==> src/rtl/pipe_defs.sv <==
// Shared decode definitions: opcodes, IR field positions,
// opcode classes and the DE/EX latch layout.
package pipe_defs;

  localparam int PC_W   = 16;
  localparam int IR_W   = 32;
  localparam int DATA_W = 16;
  localparam int NREGS  = 16;
  localparam int REG_W  = $clog2(NREGS);

  typedef logic [REG_W-1:0] reg_idx_t;

  localparam logic [7:0] OP_ADD  = 8'h01;
  localparam logic [7:0] OP_ADDI = 8'h02;
  localparam logic [7:0] OP_MOVI = 8'h03;
  localparam logic [7:0] OP_ST   = 8'h04;
  localparam logic [7:0] OP_BR   = 8'h10;
  localparam logic [7:0] OP_BRZ  = 8'h11;
  localparam logic [7:0] OP_NOP  = 8'hFF;

  localparam int OP_HI   = 31;
  localparam int OP_LO   = 24;
  localparam int DEST_HI = 23;
  localparam int DEST_LO = 20;
  localparam int SRC1_HI = 19;
  localparam int SRC1_LO = 16;
  localparam int SRC2_HI = 15;
  localparam int SRC2_LO = 12;
  localparam int IMM_HI  = 15;
  localparam int IMM_LO  = 0;

  function automatic logic is_branch(
    logic [7:0] op
  );
    return op inside {OP_BR, OP_BRZ};
  endfunction

  function automatic logic reads_src1(
    logic [7:0] op
  );
    return op inside {OP_ADD, OP_ADDI,
                      OP_ST, OP_BRZ};
  endfunction

  function automatic logic reads_src2(
    logic [7:0] op
  );
    return op inside {OP_ADD, OP_ST};
  endfunction

  function automatic logic writes_dest(
    logic [7:0] op
  );
    return op inside {OP_ADD, OP_ADDI,
                      OP_MOVI};
  endfunction

  typedef struct packed {
    logic [PC_W-1:0]   pc;
    logic [7:0]        opcode;
    reg_idx_t          dest;
    logic [DATA_W-1:0] src1;
    logic [DATA_W-1:0] src2;
    logic [DATA_W-1:0] imm;
    logic              stall;
  } de_ex_t;

  localparam de_ex_t DE_EX_RESET = '{
    pc:     '0,
    opcode: OP_NOP,
    dest:   '0,
    src1:   '0,
    src2:   '0,
    imm:    '0,
    stall:  1'b1
  };

endpackage

==> src/rtl/decode_stage_if.sv <==
// FE/DE, writeback and branch inputs plus DE/EX
// outputs of the decode stage.
interface decode_stage_if
  import pipe_defs::*;
#(
  parameter int PC_WIDTH   = PC_W,
  parameter int IR_WIDTH   = IR_W,
  parameter int DATA_WIDTH = DATA_W
);
  logic [PC_WIDTH-1:0]   I_PC;
  logic [IR_WIDTH-1:0]   I_IR;
  logic                  I_FetchStall;
  logic                  I_WBEnable;
  logic [3:0]            I_WBDestReg;
  logic [DATA_WIDTH-1:0] I_WBData;
  logic                  I_BranchResolved;
  logic [PC_WIDTH-1:0]   O_PC;
  logic [7:0]            O_Opcode;
  logic [3:0]            O_DestReg;
  logic [DATA_WIDTH-1:0] O_Src1Value;
  logic [DATA_WIDTH-1:0] O_Src2Value;
  logic [DATA_WIDTH-1:0] O_Imm;
  logic                  O_DecodeStall;
  logic                  O_BranchStallSignal;
  logic                  O_DepStallSignal;

  modport master (
    output I_PC, I_IR, I_FetchStall,
    output I_WBEnable, I_WBDestReg, I_WBData,
    output I_BranchResolved,
    input  O_PC, O_Opcode, O_DestReg,
    input  O_Src1Value, O_Src2Value, O_Imm,
    input  O_DecodeStall,
    input  O_BranchStallSignal, O_DepStallSignal
  );

  modport slave (
    input  I_PC, I_IR, I_FetchStall,
    input  I_WBEnable, I_WBDestReg, I_WBData,
    input  I_BranchResolved,
    output O_PC, O_Opcode, O_DestReg,
    output O_Src1Value, O_Src2Value, O_Imm,
    output O_DecodeStall,
    output O_BranchStallSignal, O_DepStallSignal
  );
endinterface

==> src/rtl/decode_scoreboard.sv <==
// Busy-bit scoreboard: RAW/WAW hazard detect with
// same-cycle writeback bypass.
module decode_scoreboard
  import pipe_defs::*;
#(
  parameter int NUM_REGS = NREGS
) (
  input  logic     clk,
  input  logic     rst,
  input  logic     set_en,
  input  reg_idx_t set_idx,
  input  logic     clr_en,
  input  reg_idx_t clr_idx,
  input  reg_idx_t src1,
  input  reg_idx_t src2,
  input  reg_idx_t dest,
  input  logic     rd1,
  input  logic     rd2,
  input  logic     wd,
  output logic     hazard,
  output logic     byp1,
  output logic     byp2
);
  logic [NUM_REGS-1:0] busy;
  logic [NUM_REGS-1:0] busy_nxt;
  logic [NUM_REGS-1:0] clr_mask;
  logic [NUM_REGS-1:0] eff;
  logic                byp_d;

  always_comb begin
    clr_mask = '0;
    if (clr_en) clr_mask[clr_idx] = 1'b1;
  end

  // a register written back this cycle is free now
  assign eff = busy & ~clr_mask;

  // set is applied last so it wins a same-bit clear
  always_comb begin
    busy_nxt = eff;
    if (set_en) busy_nxt[set_idx] = 1'b1;
  end

  always_ff @(negedge clk) begin
    if (rst) busy <= '0;
    else     busy <= busy_nxt;
  end

  assign byp1  = clr_en && clr_idx == src1;
  assign byp2  = clr_en && clr_idx == src2;
  assign byp_d = clr_en && clr_idx == dest;

  assign hazard = (rd1 && busy[src1] && !byp1)
               || (rd2 && busy[src2] && !byp2)
               || (wd  && busy[dest] && !byp_d);
endmodule

==> src/rtl/decode_stage.sv <==
// Decode stage: field decode, register file read,
// hazard stalls and DE/EX latch.
module decode_stage
  import pipe_defs::*;
#(
  parameter int PC_WIDTH   = PC_W,
  parameter int IR_WIDTH   = IR_W,
  parameter int DATA_WIDTH = DATA_W,
  parameter int NUM_REGS   = NREGS
) (
  input logic I_CLOCK,
  input logic I_RESET,
  decode_stage_if.slave bus
);
  logic [IR_WIDTH-1:0]   ir;
  logic [PC_WIDTH-1:0]   pc;
  logic [7:0]            op;
  reg_idx_t              dest, src1, src2;
  logic                  live, rd1, rd2, wd, br;
  logic                  sb_hazard, byp1, byp2;
  logic                  dep_hazard, issue;
  logic                  branch_pending;
  logic [DATA_WIDTH-1:0] src1_val, src2_val;
  logic [DATA_WIDTH-1:0] rf [NUM_REGS];
  de_ex_t                de_ex;

  assign ir   = bus.I_IR;
  assign pc   = bus.I_PC;
  assign op   = ir[OP_HI:OP_LO];
  assign dest = ir[DEST_HI:DEST_LO];
  assign src1 = ir[SRC1_HI:SRC1_LO];
  assign src2 = ir[SRC2_HI:SRC2_LO];

  assign live = !bus.I_FetchStall && op != OP_NOP;
  assign rd1  = reads_src1(op);
  assign rd2  = reads_src2(op);
  assign wd   = writes_dest(op);
  assign br   = is_branch(op);

  decode_scoreboard #(
    .NUM_REGS (NUM_REGS)
  ) u_sb (
    .clk     (I_CLOCK),
    .rst     (I_RESET),
    .set_en  (issue && wd),
    .set_idx (dest),
    .clr_en  (bus.I_WBEnable),
    .clr_idx (bus.I_WBDestReg),
    .src1    (src1),
    .src2    (src2),
    .dest    (dest),
    .rd1     (rd1),
    .rd2     (rd2),
    .wd      (wd),
    .hazard  (sb_hazard),
    .byp1    (byp1),
    .byp2    (byp2)
  );

  assign dep_hazard = live && !branch_pending
                   && sb_hazard;
  assign issue = live && !sb_hazard
              && !branch_pending;

  assign bus.O_DepStallSignal    = dep_hazard;
  assign bus.O_BranchStallSignal = branch_pending
    || (live && br && !dep_hazard);

  assign src1_val = byp1 ? bus.I_WBData : rf[src1];
  assign src2_val = byp2 ? bus.I_WBData : rf[src2];

  always_ff @(negedge I_CLOCK) begin
    if (bus.I_WBEnable)
      rf[bus.I_WBDestReg] <= bus.I_WBData;
  end

  always_ff @(negedge I_CLOCK) begin
    if (I_RESET) begin
      de_ex          <= DE_EX_RESET;
      branch_pending <= 1'b0;
    end else begin
      if (issue) begin
        de_ex.pc     <= pc;
        de_ex.opcode <= op;
        de_ex.dest   <= dest;
        de_ex.src1   <= src1_val;
        de_ex.src2   <= src2_val;
        de_ex.imm    <= ir[IMM_HI:IMM_LO];
        de_ex.stall  <= 1'b0;
      end else begin
        de_ex.opcode <= OP_NOP;
        de_ex.stall  <= 1'b1;
      end
      if (issue && br)
        branch_pending <= 1'b1;
      else if (bus.I_BranchResolved)
        branch_pending <= 1'b0;
    end
  end

  assign bus.O_PC          = de_ex.pc;
  assign bus.O_Opcode      = de_ex.opcode;
  assign bus.O_DestReg     = de_ex.dest;
  assign bus.O_Src1Value   = de_ex.src1;
  assign bus.O_Src2Value   = de_ex.src2;
  assign bus.O_Imm         = de_ex.imm;
  assign bus.O_DecodeStall = de_ex.stall;
endmodule

==> src/flat_wrapper.sv <==
// flat-port wrapper written by rule: the top's interface ports become plain ports
module decode_stage_flat import pipe_defs::*;
#(
  parameter int PC_WIDTH   = PC_W,
  parameter int IR_WIDTH   = IR_W,
  parameter int DATA_WIDTH = DATA_W,
  parameter int NUM_REGS   = NREGS
)
  (I_CLOCK, I_RESET, bus_I_PC, bus_I_IR, bus_I_FetchStall, bus_I_WBEnable, bus_I_WBDestReg, bus_I_WBData, bus_I_BranchResolved, bus_O_PC, bus_O_Opcode, bus_O_DestReg, bus_O_Src1Value, bus_O_Src2Value, bus_O_Imm, bus_O_DecodeStall, bus_O_BranchStallSignal, bus_O_DepStallSignal);
  decode_stage_if #(.PC_WIDTH(PC_WIDTH), .IR_WIDTH(IR_WIDTH), .DATA_WIDTH(DATA_WIDTH)) bus_i ();
  input logic I_CLOCK;
  input logic I_RESET;
  input wire logic [$bits(bus_i.I_PC)-1:0] bus_I_PC;
  input wire logic [$bits(bus_i.I_IR)-1:0] bus_I_IR;
  input wire logic [$bits(bus_i.I_FetchStall)-1:0] bus_I_FetchStall;
  input wire logic [$bits(bus_i.I_WBEnable)-1:0] bus_I_WBEnable;
  input wire logic [$bits(bus_i.I_WBDestReg)-1:0] bus_I_WBDestReg;
  input wire logic [$bits(bus_i.I_WBData)-1:0] bus_I_WBData;
  input wire logic [$bits(bus_i.I_BranchResolved)-1:0] bus_I_BranchResolved;
  output wire logic [$bits(bus_i.O_PC)-1:0] bus_O_PC;
  output wire logic [$bits(bus_i.O_Opcode)-1:0] bus_O_Opcode;
  output wire logic [$bits(bus_i.O_DestReg)-1:0] bus_O_DestReg;
  output wire logic [$bits(bus_i.O_Src1Value)-1:0] bus_O_Src1Value;
  output wire logic [$bits(bus_i.O_Src2Value)-1:0] bus_O_Src2Value;
  output wire logic [$bits(bus_i.O_Imm)-1:0] bus_O_Imm;
  output wire logic [$bits(bus_i.O_DecodeStall)-1:0] bus_O_DecodeStall;
  output wire logic [$bits(bus_i.O_BranchStallSignal)-1:0] bus_O_BranchStallSignal;
  output wire logic [$bits(bus_i.O_DepStallSignal)-1:0] bus_O_DepStallSignal;
  assign bus_i.I_PC = bus_I_PC;
  assign bus_i.I_IR = bus_I_IR;
  assign bus_i.I_FetchStall = bus_I_FetchStall;
  assign bus_i.I_WBEnable = bus_I_WBEnable;
  assign bus_i.I_WBDestReg = bus_I_WBDestReg;
  assign bus_i.I_WBData = bus_I_WBData;
  assign bus_i.I_BranchResolved = bus_I_BranchResolved;
  assign bus_O_PC = bus_i.O_PC;
  assign bus_O_Opcode = bus_i.O_Opcode;
  assign bus_O_DestReg = bus_i.O_DestReg;
  assign bus_O_Src1Value = bus_i.O_Src1Value;
  assign bus_O_Src2Value = bus_i.O_Src2Value;
  assign bus_O_Imm = bus_i.O_Imm;
  assign bus_O_DecodeStall = bus_i.O_DecodeStall;
  assign bus_O_BranchStallSignal = bus_i.O_BranchStallSignal;
  assign bus_O_DepStallSignal = bus_i.O_DepStallSignal;
  decode_stage #(.PC_WIDTH(PC_WIDTH), .IR_WIDTH(IR_WIDTH), .DATA_WIDTH(DATA_WIDTH), .NUM_REGS(NUM_REGS)) u_core (.I_CLOCK(I_CLOCK), .I_RESET(I_RESET), .bus(bus_i));
endmodule
==> config.mk <==
export PLATFORM = asap7
export DESIGN_NAME = decode_stage_flat
export DESIGN_NICKNAME = d
export VERILOG_FILES = /design/src/rtl/pipe_defs.sv /design/src/rtl/decode_stage_if.sv /design/src/rtl/decode_scoreboard.sv /design/src/rtl/decode_stage.sv /design/src/flat_wrapper.sv
export SDC_FILE = /design/constraint.sdc
export NUM_CORES = 1
export LEC_CHECK = 0
export BUFFER_PORTS_ARGS = -buffer_cell BUFx2_ASAP7_75t_R
export CAP_MARGIN = 20
export CORE_MARGIN = 1.2
export CORE_UTILIZATION = 35
export CORNER = TC
export CTS_CLUSTER_DIAMETER = 25
export DETAILED_ROUTE_END_ITERATION = 10
export MAX_ROUTING_LAYER = M5
export SYNTH_ARGS = -nofsm -noshare
export SYNTH_HDL_FRONTEND = slang
export SYNTH_SLANG_ARGS = --single-unit
==> constraint.sdc <==
# times in ps, capacitances in fF
create_clock -name I_CLOCK -period 458 [get_ports I_CLOCK]
set_input_delay 91.6 -clock I_CLOCK [delete_from_list [all_inputs] [get_ports I_CLOCK]]
set_output_delay 91.6 -clock I_CLOCK [all_outputs]
set_load 2 [all_outputs]
==> impl_metrics.json, run 1 <==
{
  "status": "finished with violations",
  "violations": "negative setup slack",
  "clock_tree.root_cell": "BUFx8",
  "max_stage_delay_ps": 66,
  "grt_pass1_vias": 19900,
  "dp_hpwl_mm": 5.71,
  "place_area_sq_um": 324,
  "grt_setup_unrepaired": "yes",
  "crit_path_max_fanout": 3,
  "drv_slew": 0,
  "n_fill_cell": 3818,
  "worstPathArrival_ps": 606,
  "worst_slack_ps": -240,
  "ys_ff_latch": 350,
  "dpl_worst_slack_ps": -173,
  "fin_skew_ps": 14.0,
  "insertion_delay_ps": 103,
  "syn_area_per_cell_sq_um": 0.123,
  "firstDrtPassIters": 6,
  "drt_iter0_markers": 511,
  "crit_path_top_delay_cell": "DFFLQNx1",
  "setup.worst_path.start_class": "flip-flop",
  "routedWlPerCell_microns": 2.81,
  "numCtsBuffers": 20,
  "ys.flop_type": "DFFLQNx1",
  "hold_start": "u_core.rf[12][8]",
  "fin_area_sq_um": 348,
  "synthToLayoutAreaGrowth_pct": 18.1,
  "worstMarginPinSlew_ps": 120,
  "slew-limit-headroom_pct": 62.4,
  "syn_nets": 2469,
  "setup_viol": 192,
  "netlist_area_sq_um": 294,
  "grt_usage_pct": 12.5,
  "ys_async_sr_fraction_pct": 0,
  "drive_above_1_share_pct": 38.1,
  "crit_path_frequent_cell": "BUFx3",
  "viasPerCell": 7.74,
  "placed_cells": 2799,
  "grt_max_degree": 56,
  "yosysSeqAreaShare_pct": 34.7,
  "m2_usage_pct": 22.4,
  "start_util_pct": 35.5,
  "worstPathRequired_ps": 366,
  "synthCells": 2396,
  "crit_path_end_kind": "primary output",
  "htreeDepth": 1,
  "multi_input_area_sq_um": 167,
  "regArea_sq_um": 102,
  "final_net_count": 2711,
  "core_sq_um": 828,
  "synth.distinct_cells": 31,
  "drc": 0,
  "die_w_microns": 31.4,
  "die_h_microns": 31.4,
  "worst_r2r_endpoint": "u_core.bus.O_Src1Value[4]",
  "drv_cap": 0,
  "grtUsagem3_pct": 20.6,
  "finalHoldViolCount": 0,
  "grt_pass1_wl_mm": 12.0,
  "drt_wl_total_mm": 8.21,
  "final_cells": 2917,
  "hp-class": "reg -> reg",
  "r2r_cells": 11,
  "grt_overflow": 0,
  "ys_warn_count": 1,
  "grt.busiest_layer": "M2",
  "min_path_cells": 2,
  "rrSetupSlack_ps": 75,
  "crit_type": "reg -> out",
  "crit_chain": "BUFx3 > NAND2x1 > OA211x2 > OA33x2 > AND3x4 > OR3x1 > AND3x1 > BUFx3",
  "ir_drop_mv": 3.11,
  "cts_tree": "done",
  "n_antenna_cell": 0,
  "io_buffer_count": 151,
  "dieArea_sq_um": 986,
  "clockBufferDepth": 3,
  "gp_congestion": 0.666,
  "antenna_left": 0,
  "via_count": 22600,
  "clock_sinks": 350,
  "use_m4_pct": 1.88,
  "io_pins": 152,
  "clk_pin_slew_worst_paths_ps": 17,
  "std_cell_rows": 106,
  "p_leak_nw": 322,
  "power.density_mw_per_mm2": 8180,
  "whs_endpoint": "u_core.rf[12][8]",
  "reg2reg_from": "u_core.u_sb.busy[15]"
}
-- through the flow --
step           utilization (%)  TNS [ps]  hold slack [ps]  power, mW
5_1_grt                   42.0    -14097             73.1       2.92
2_1_floorplan                -    -16830             67.9       2.02
3_3_place_gp              39.1    -35481             70.1       2.15
4_1_cts                   41.9    -11828             72.5       2.84
6_report                  42.0    -13421             72.3       2.84
3_5_place_dp              39.1    -35622             69.9       2.16
-- cell usage after synthesis (all sizes together), types with 9 or more instances --
cell type    n  area (sq um)
AO31        65          15.2
DFFLQN     350           102
AND2        57          4.99
OR5         41          4.78
NAND2      268          23.4
OA31        32          7.00
NOR2       309          27.0
AO21       319          27.9
AND3        14          1.22
OAI21        9          1.05
INV        241          10.5
OR4         82          8.37
OA211      285          33.2
XNOR2       10          1.60
OR3         35          3.08
BUF        248          18.7
-- cell usage in the layout (no fill, tap or decap), types with 28 or more instances in the layout --
cell and count:
AND2x2 44, AO21x1 319, AO31x2 65, BUFx12f 28, BUFx2 59, BUFx3 265, BUFx6f 102, DFFLQNx1 350
INVx1 233, NAND2x1 268, NOR2x1 287, OA211x2 285, OA31x2 32, OR3x1 35, OR4x1 82, OR5x1 41
-- repair_timing --
item,4_1_cts,5_1_grt
pin swaps,61,10
hold buffers,0,0
resized for setup,197,26
setup buffers,55,3
endpoints found under the setup margin,177,205
cloned,27,0
-- flip-flops by register name, indices dropped and copies added, names as in the netlist --
signal	cells
u_core.branch_pending	1
u_core.bus.O_DecodeStall	1
u_core.bus.O_DestReg	4
u_core.bus.O_Imm	16
u_core.bus.O_Opcode	8
u_core.bus.O_PC	16
u_core.bus.O_Src1Value	16
u_core.bus.O_Src2Value	16
u_core.rf	256
u_core.u_sb.busy	16
-- worst max-delay path by stage --
stage,start,cells past startpoint,endpoint
final,u_core.u_sb.busy[3],8,bus_O_DepStallSignal
after CTS,u_core.u_sb.busy[9],8,bus_O_DepStallSignal
after detailed placement,bus_I_IR[12],9,u_core.u_sb.busy[14]
after global routing,u_core.u_sb.busy[15],8,bus_O_DepStallSignal
after floorplan,u_core.u_sb.busy[11],9,bus_O_DepStallSignal
after global placement,bus_I_IR[12],9,u_core.u_sb.busy[13]
-- cells by family after synthesis --
family | count (synthesis) | synth area share (%)
AOI/OAI and AO/OA | 719 | 29.1
buffers and inverters | 489 | 9.92
DFF | 350 | 34.7
xor gates and xnor gates | 14 | 0.763
and+or+nand+nor | 824 | 25.6
-- area by class of cell --
type / count / share of cell area, %
multi-input cells: 1559 / 47.9
flip-flops and latches: 350 / 29.4
repair buffers: 466 / 15.0
inverters: 241 / 3.08
well taps: 266 / 2.23
clock buffers: 29 / 2.09
clock inverters: 6 / 0.231
-- power breakdown --
group	switching [mW]	internal [mW]	total (mW)
clock	0.336	0.336	0.672
sequential	0.171	1.18	1.35
combinational	0.357	0.462	0.819
-- layer usage --
| layer | wire (microns) | vias to the layer above |
|---|---|---|
| M1 | - | 8679 |
| M4 | 734 | 108 |
| M7 | 0 | - |
| M2 | 3210 | 12500 |
| M6 | 0 | 0 |
| M5 | 160 | 0 |
| M3 | 4100 | 1332 |
-- critical path: cells and delay by family (launching register included) --
kind	cells	cell delay [ps]
AOI/OAI and AO/OA	2	79
buffers and inverters	2	47
DFF	1	66
and+or+nand+nor	4	84
Power figures use the tool's default switching activity.
==> inputs of run 2 (changes only) <==
CORE_UTILIZATION = 30   (was 35)
==> impl_metrics.json, run 2 (synthesis results as in run 1) <==
{
  "final_cell_mix": "DFFLQNx1 (350), AO21x1 (319), BUFx3 (301)",
  "dpl_worst_slack_ps": -179,
  "wirelength_m2_mm": 3.39,
  "synthToLayoutAreaGrowth_pct": 20.2,
  "crit_chain": "BUFx3 > NAND2x1 > OA211x2 > OA33x2 > AND3x4 > OR3x1 > AND3x1 > BUFx3",
  "p_comb_share_pct": 28.6,
  "routedWlPerCell_microns": 2.74,
  "drt_wl_total_mm": 8.17,
  "setup_viol": 190,
  "core_sq_um": 971,
  "cts_tree": "done",
  "dp_hpwl_mm": 5.59,
  "wl_m4_microns": 674,
  "dieArea_sq_mm": 0.00114,
  "drive_above_1_share_pct": 39.4,
  "worstMarginPinSlew_ps": 110,
  "p_switching_mw": 0.865,
  "setup.worst_path.start_class": "flip-flop",
  "n_antenna_cell": 0,
  "drv_slew": 0,
  "worstPathArrival_ps": 602,
  "largest_reg_flops": 256,
  "swShare_pct": 29.7,
  "crit_path_max_fanout": 4,
  "grt_overflow": 0,
  "firstDrtPassIters": 4,
  "reg2reg_from": "u_core.u_sb.busy[3]",
  "grt_usage_pct": 10.4,
  "die_w_microns": 33.7,
  "insertion_delay_ps": 99,
  "grt_pass1_vias": 19100,
  "crit_path_end_kind": "primary output",
  "clockBufferDepth": 3,
  "power.density_mw_per_mm2": 8220,
  "grt_max_degree": 78,
  "grt_setup_unrepaired": "yes",
  "std_cell_rows": 115,
  "worst_r2r_endpoint": "u_core.bus.O_PC[2]",
  "seqPwrFrac_pct": 46.5,
  "min_path_cells": 2,
  "ir_drop_mv": 3.78,
  "clk_pin_slew_worst_paths_ps": 16,
  "die_h_microns": 33.7,
  "max_stage_delay_ps": 68,
  "drt_iter0_markers": 495,
  "m3_wirelength_mm": 3.96,
  "final_common_cell": "DFFLQNx1",
  "gp_congestion": 0.650,
  "crit_path_frequent_cell": "BUFx3",
  "whs_ps": 72.0,
  "regMostFlops": "u_core.rf",
  "crit_buf_inv": 2,
  "place_area_sq_um": 326,
  "antenna_left": 0,
  "slew-limit-headroom_pct": 65.7,
  "via_count": 22800,
  "final_net_count": 2757,
  "drv_cap": 0,
  "final_cells": 2986,
  "clock_tree.root_cell": "BUFx8",
  "grt_pass1_wl_mm": 11.5,
  "clock_sinks": 350,
  "hp-class": "reg -> reg",
  "p_clk_share_pct": 25.0,
  "io_buffer_count": 151,
  "r2r_cells": 12,
  "drc": 0,
  "worst_slack_ps": -235,
  "viasPerCell": 7.63,
  "placed_cells": 2835,
  "worstPathRequired_ps": 366,
  "htreeDepth": 1,
  "crit_family": "simple AND/OR/NAND/NOR gates",
  "violations": "negative setup slack",
  "postCtsHoldBufs": 0,
  "power.total_mw": 2.91,
  "status": "finished with violations",
  "crit_type": "reg -> out",
  "p_leak_nw": 331,
  "crit_path_top_delay_cell": "DFFLQNx1",
  "internal-power_mw": 2.04,
  "start_util_pct": 30.3,
  "hold_start": "u_core.rf[10][2]",
  "fin_area_sq_um": 354,
  "numCtsBuffers": 21,
  "io_pins": 152,
  "rrSetupSlack_ps": 77,
  "finalHoldViolCount": 0,
  "fin_skew_ps": 10.2,
  "whs_endpoint": "u_core.rf[10][2]"
}
run 2: worst max-delay path by stage:
stage	from	end	cells after the start
after floorplan	u_core.u_sb.busy[11]	bus_O_DepStallSignal	9
after global placement	bus_I_IR[13]	u_core.u_sb.busy[6]	9
after detailed placement	bus_I_IR[13]	u_core.u_sb.busy[13]	9
after CTS	u_core.u_sb.busy[3]	bus_O_DepStallSignal	9
after global routing	u_core.u_sb.busy[11]	bus_O_DepStallSignal	8
final	u_core.u_sb.busy[11]	bus_O_DepStallSignal	8
run 2: final cells by class:
| class | instances | area [sq um] |
|---|---|---|
| clock buffers | 32 | 8.31 |
| clock inverters | 5 | 0.481 |
| fillers | 4467 | 617 |
| inverters | 241 | 10.7 |
| multi-input cells | 1559 | 167 |
| flip-flops and latches | 350 | 102 |
| well taps | 288 | 8.40 |
| repair buffers | 511 | 57.0 |
run 2: through the flow:
stage          setup TNS (ps)  utilization (%)
2_1_floorplan          -16830                -
3_3_place_gp           -36808             33.6
3_5_place_dp           -37087             33.6
4_1_cts                -10694             35.4
5_1_grt                -12635             36.5
6_report               -11929             36.5
run 2: layer usage:
metal,vias up,share of wire [%],track usage (%)
M7,-,0,-
M6,0,0,-
M5,0,1.8,1.08
M4,110,8.2,1.32
M3,1241,48,16.3
M2,12700,42,20.1
M1,8772,-,-
run 2: what timing repair did:
action	in CTS	in global routing
setup endpoints to repair	175	238
setup buffers	47	51
pin swaps	14	83
cloned	7	14
gates resized for setup	145	105
run 2: power groups by stage:
stage | registers (mW) | clock network [mW] | logic [mW]
3_5_place_dp | 1.38 | 0 | 0.776
3_3_place_gp | 1.38 | 0 | 0.771
5_1_grt | 1.36 | 0.757 | 0.868
2_1_floorplan | 1.37 | 0 | 0.658
4_1_cts | 1.35 | 0.731 | 0.806
6_report | 1.35 | 0.725 | 0.831
run 2: worst reg2reg max path, stage by stage, from the launching register on:
cell	delay (ps)
DFFLQNx1	62
BUFx3	24
NAND2x1	7
OA211x2	36
OA33x2	36
AND4x2	22
BUFx3	20
BUFx6f	17
BUFx12f	19
BUFx6f	22
BUFx12f	19
OR4x1	44
OA211x2	35
==> inputs of run 3 (changes only) <==
SYNTH_HIERARCHICAL = 1   (was unset)
SYNTH_MINIMUM_KEEP_SIZE = 0   (was unset)
==> impl_metrics.json, run 3 <==
{
  "setup.worst_path.start_class": "flip-flop",
  "yosysSeqAreaShare_pct": 36.7,
  "syn_area_per_cell_sq_um": 0.122,
  "die_h_microns": 32.8,
  "worstPathArrival_ps": 675,
  "final_common_cell": "AO21x1",
  "synth.distinct_cells": 33,
  "ys.flop_type": "DFFLQNx1",
  "ys_warn_count": 34,
  "routedWlPerCell_microns": 3.05,
  "io_pins": 152,
  "antenna_left": 0,
  "setup_viol": 201,
  "htreeDepth": 1,
  "hp-class": "reg -> reg",
  "final_cell_mix": "AO21x1 (358), DFFLQNx1 (347), NAND2x1 (231)",
  "status": "finished with violations",
  "place_area_sq_um": 305,
  "power.density_mw_per_mm2": 8720,
  "core_sq_um": 918,
  "clk_pin_slew_worst_paths_ps": 15,
  "utilization_pct": 35.0,
  "dp_hpwl_mm": 5.67,
  "clock_tree.root_cell": "BUFx8",
  "syn_nets": 2347,
  "grt_max_degree": 174,
  "fin_skew_ps": 8.28,
  "placed_cells": 2706,
  "die_w_microns": 32.8,
  "worst_slack_ps": -308,
  "crit_path_max_fanout": 3,
  "yosys.area.top_type": "DFFLQNx1",
  "drc": 0,
  "worstMarginPinSlew_ps": 186,
  "crit_path_end_kind": "primary output",
  "r2r_cells": 12,
  "slew-limit-headroom_pct": 41.8,
  "crit_chain": "BUFx3 > NAND2x1 > OA211x2 > OR4x1 > AND5x1 > OR3x1 > BUFx3 > OR4x1 > NOR2x1 > AO21x1 > BUFx3",
  "fin_area_sq_um": 322,
  "insertion_delay_ps": 99,
  "min_path_cells": 2,
  "via_count": 22000,
  "drv_cap": 0,
  "viasPerCell": 7.96,
  "synth_common_cells": "AO21x1 (358), DFFLQNx1 (350), INVx1 (241)",
  "n_fill_cell": 4201,
  "start_util_pct": 30.3,
  "crit_type": "reg -> out",
  "grt_pass1_wl_mm": 11.9,
  "drt_wl_total_mm": 8.44,
  "std_cell_rows": 112,
  "firstDrtPassIters": 4,
  "cts_tree": "done",
  "power.total_mw": 2.80,
  "final.setup.tns_ps": -15628,
  "grt_setup_unrepaired": "yes",
  "final_net_count": 2540,
  "yosysMostFrequentCell": "AO21x1",
  "p_leak_nw": 283,
  "regMostFlops": "u_core/rf",
  "drv_slew": 0,
  "violations": "negative setup slack",
  "clockBufferDepth": 3,
  "ys_ff_latch": 350,
  "ys_async_sr_fraction_pct": 0,
  "crit_path_top_delay_cell": "DFFLQNx1",
  "dpl_worst_slack_ps": -255,
  "ir_drop_mv": 2.93,
  "drt_iter0_markers": 546,
  "largest_reg_flops": 256,
  "max_stage_delay_ps": 73,
  "netlist_area_sq_um": 278,
  "clock_sinks": 350,
  "drive_above_1_share_pct": 33.7,
  "n_antenna_cell": 0,
  "finalHoldViolCount": 0,
  "worstPathRequired_ps": 366,
  "whs_ps": 70.5,
  "grt_usage_pct": 11.6,
  "final_cells": 2763,
  "synth.area.top_cells": "DFFLQNx1 (37%), AO21x1 (11%), NAND2x1 (7.4%), NOR2x1 (7.3%), OA211x2 (6.5%)",
  "gp_congestion": 0.658,
  "synthToLayoutAreaGrowth_pct": 15.8,
  "crit_path_frequent_cell": "BUFx3",
  "synth_top_area_share_pct": 36.7,
  "synthCells": 2274,
  "dieArea_sq_mm": 0.00108,
  "grt_pass1_vias": 19000,
  "grt_overflow": 0,
  "io_buffer_count": 151,
  "numCtsBuffers": 21
}
## run 3: cell types whose count changed after synthesis, moves of 34 or more
cell      change
AND2x2       +85
AO21x1       +39
AO31x2       -65
AOI221x1     +64
BUFx2        -72
NAND2x1      -34
NOR2x1       -77
OA211x2     -131
OA21x2       +56
OR3x1        +68
OR4x1        -76
OR5x1        -40
## run 3: metal layers
layer / wire length [microns] / GRT usage, %
M7: 0 / -
M3: 3840 / 17.3
M4: 1050 / 2.51
M5: 150 / 1.14
M6: 0 / -
M2: 3400 / 22.4
## run 3: kinds of logic after synthesis
kind of cell | count (synthesis) | share of synthesized area (%)
simple gates | 740 | 23.5
compound gates | 739 | 29.6
buf+inv | 431 | 9.32
flops | 350 | 36.7
xor+xnor | 14 | 0.808
## run 3: final cells by class
| class | count | area [sq um] | share of cell area, % |
|---|---|---|---|
| inverter | 243 | 11.2 | 3.49 |
| clock buffer | 28 | 7.57 | 2.35 |
| timing repair buffer | 357 | 39.3 | 12.2 |
| sequential | 350 | 102 | 31.8 |
| multi-input combinational | 1494 | 151 | 47.1 |
| clock inverter | 10 | 1.68 | 0.521 |
| tap | 281 | 8.19 | 2.55 |
## run 3: final timing paths
check                                         start                        end  slack (ps)
worst min register to register      u_core/rf[4][2]            u_core/rf[4][2]          71
worst min-delay path                u_core/rf[4][2]            u_core/rf[4][2]          71
worst max register to register  u_core/u_sb/busy[5]  u_core/bus.O_Src1Value[8]          25
worst max-delay path            u_core/u_sb/busy[5]    bus_O_BranchStallSignal        -308
## run 3: power by group
part | internal (mW) | leakage [nW] | switching [mW]
combinational | 0.439 | 190 | 0.332
sequential | 1.17 | 79.8 | 0.149
clock | 0.361 | 13.2 | 0.355
## run 3: critical path, delay by kind of cell (launching register included)
family,cells,cell delay [ps]
compound gates,2,57
simple gates,6,144
flops,1,73
buf+inv,3,72
## run 3: timing repair
item	CTS	global route
gates resized for setup	123	54
cloned	9	2
endpoints found under the hold margin	0	0
pin swaps	23	12
hold buffers	0	0
setup buffers	8	0
setup endpoints to repair	173	190
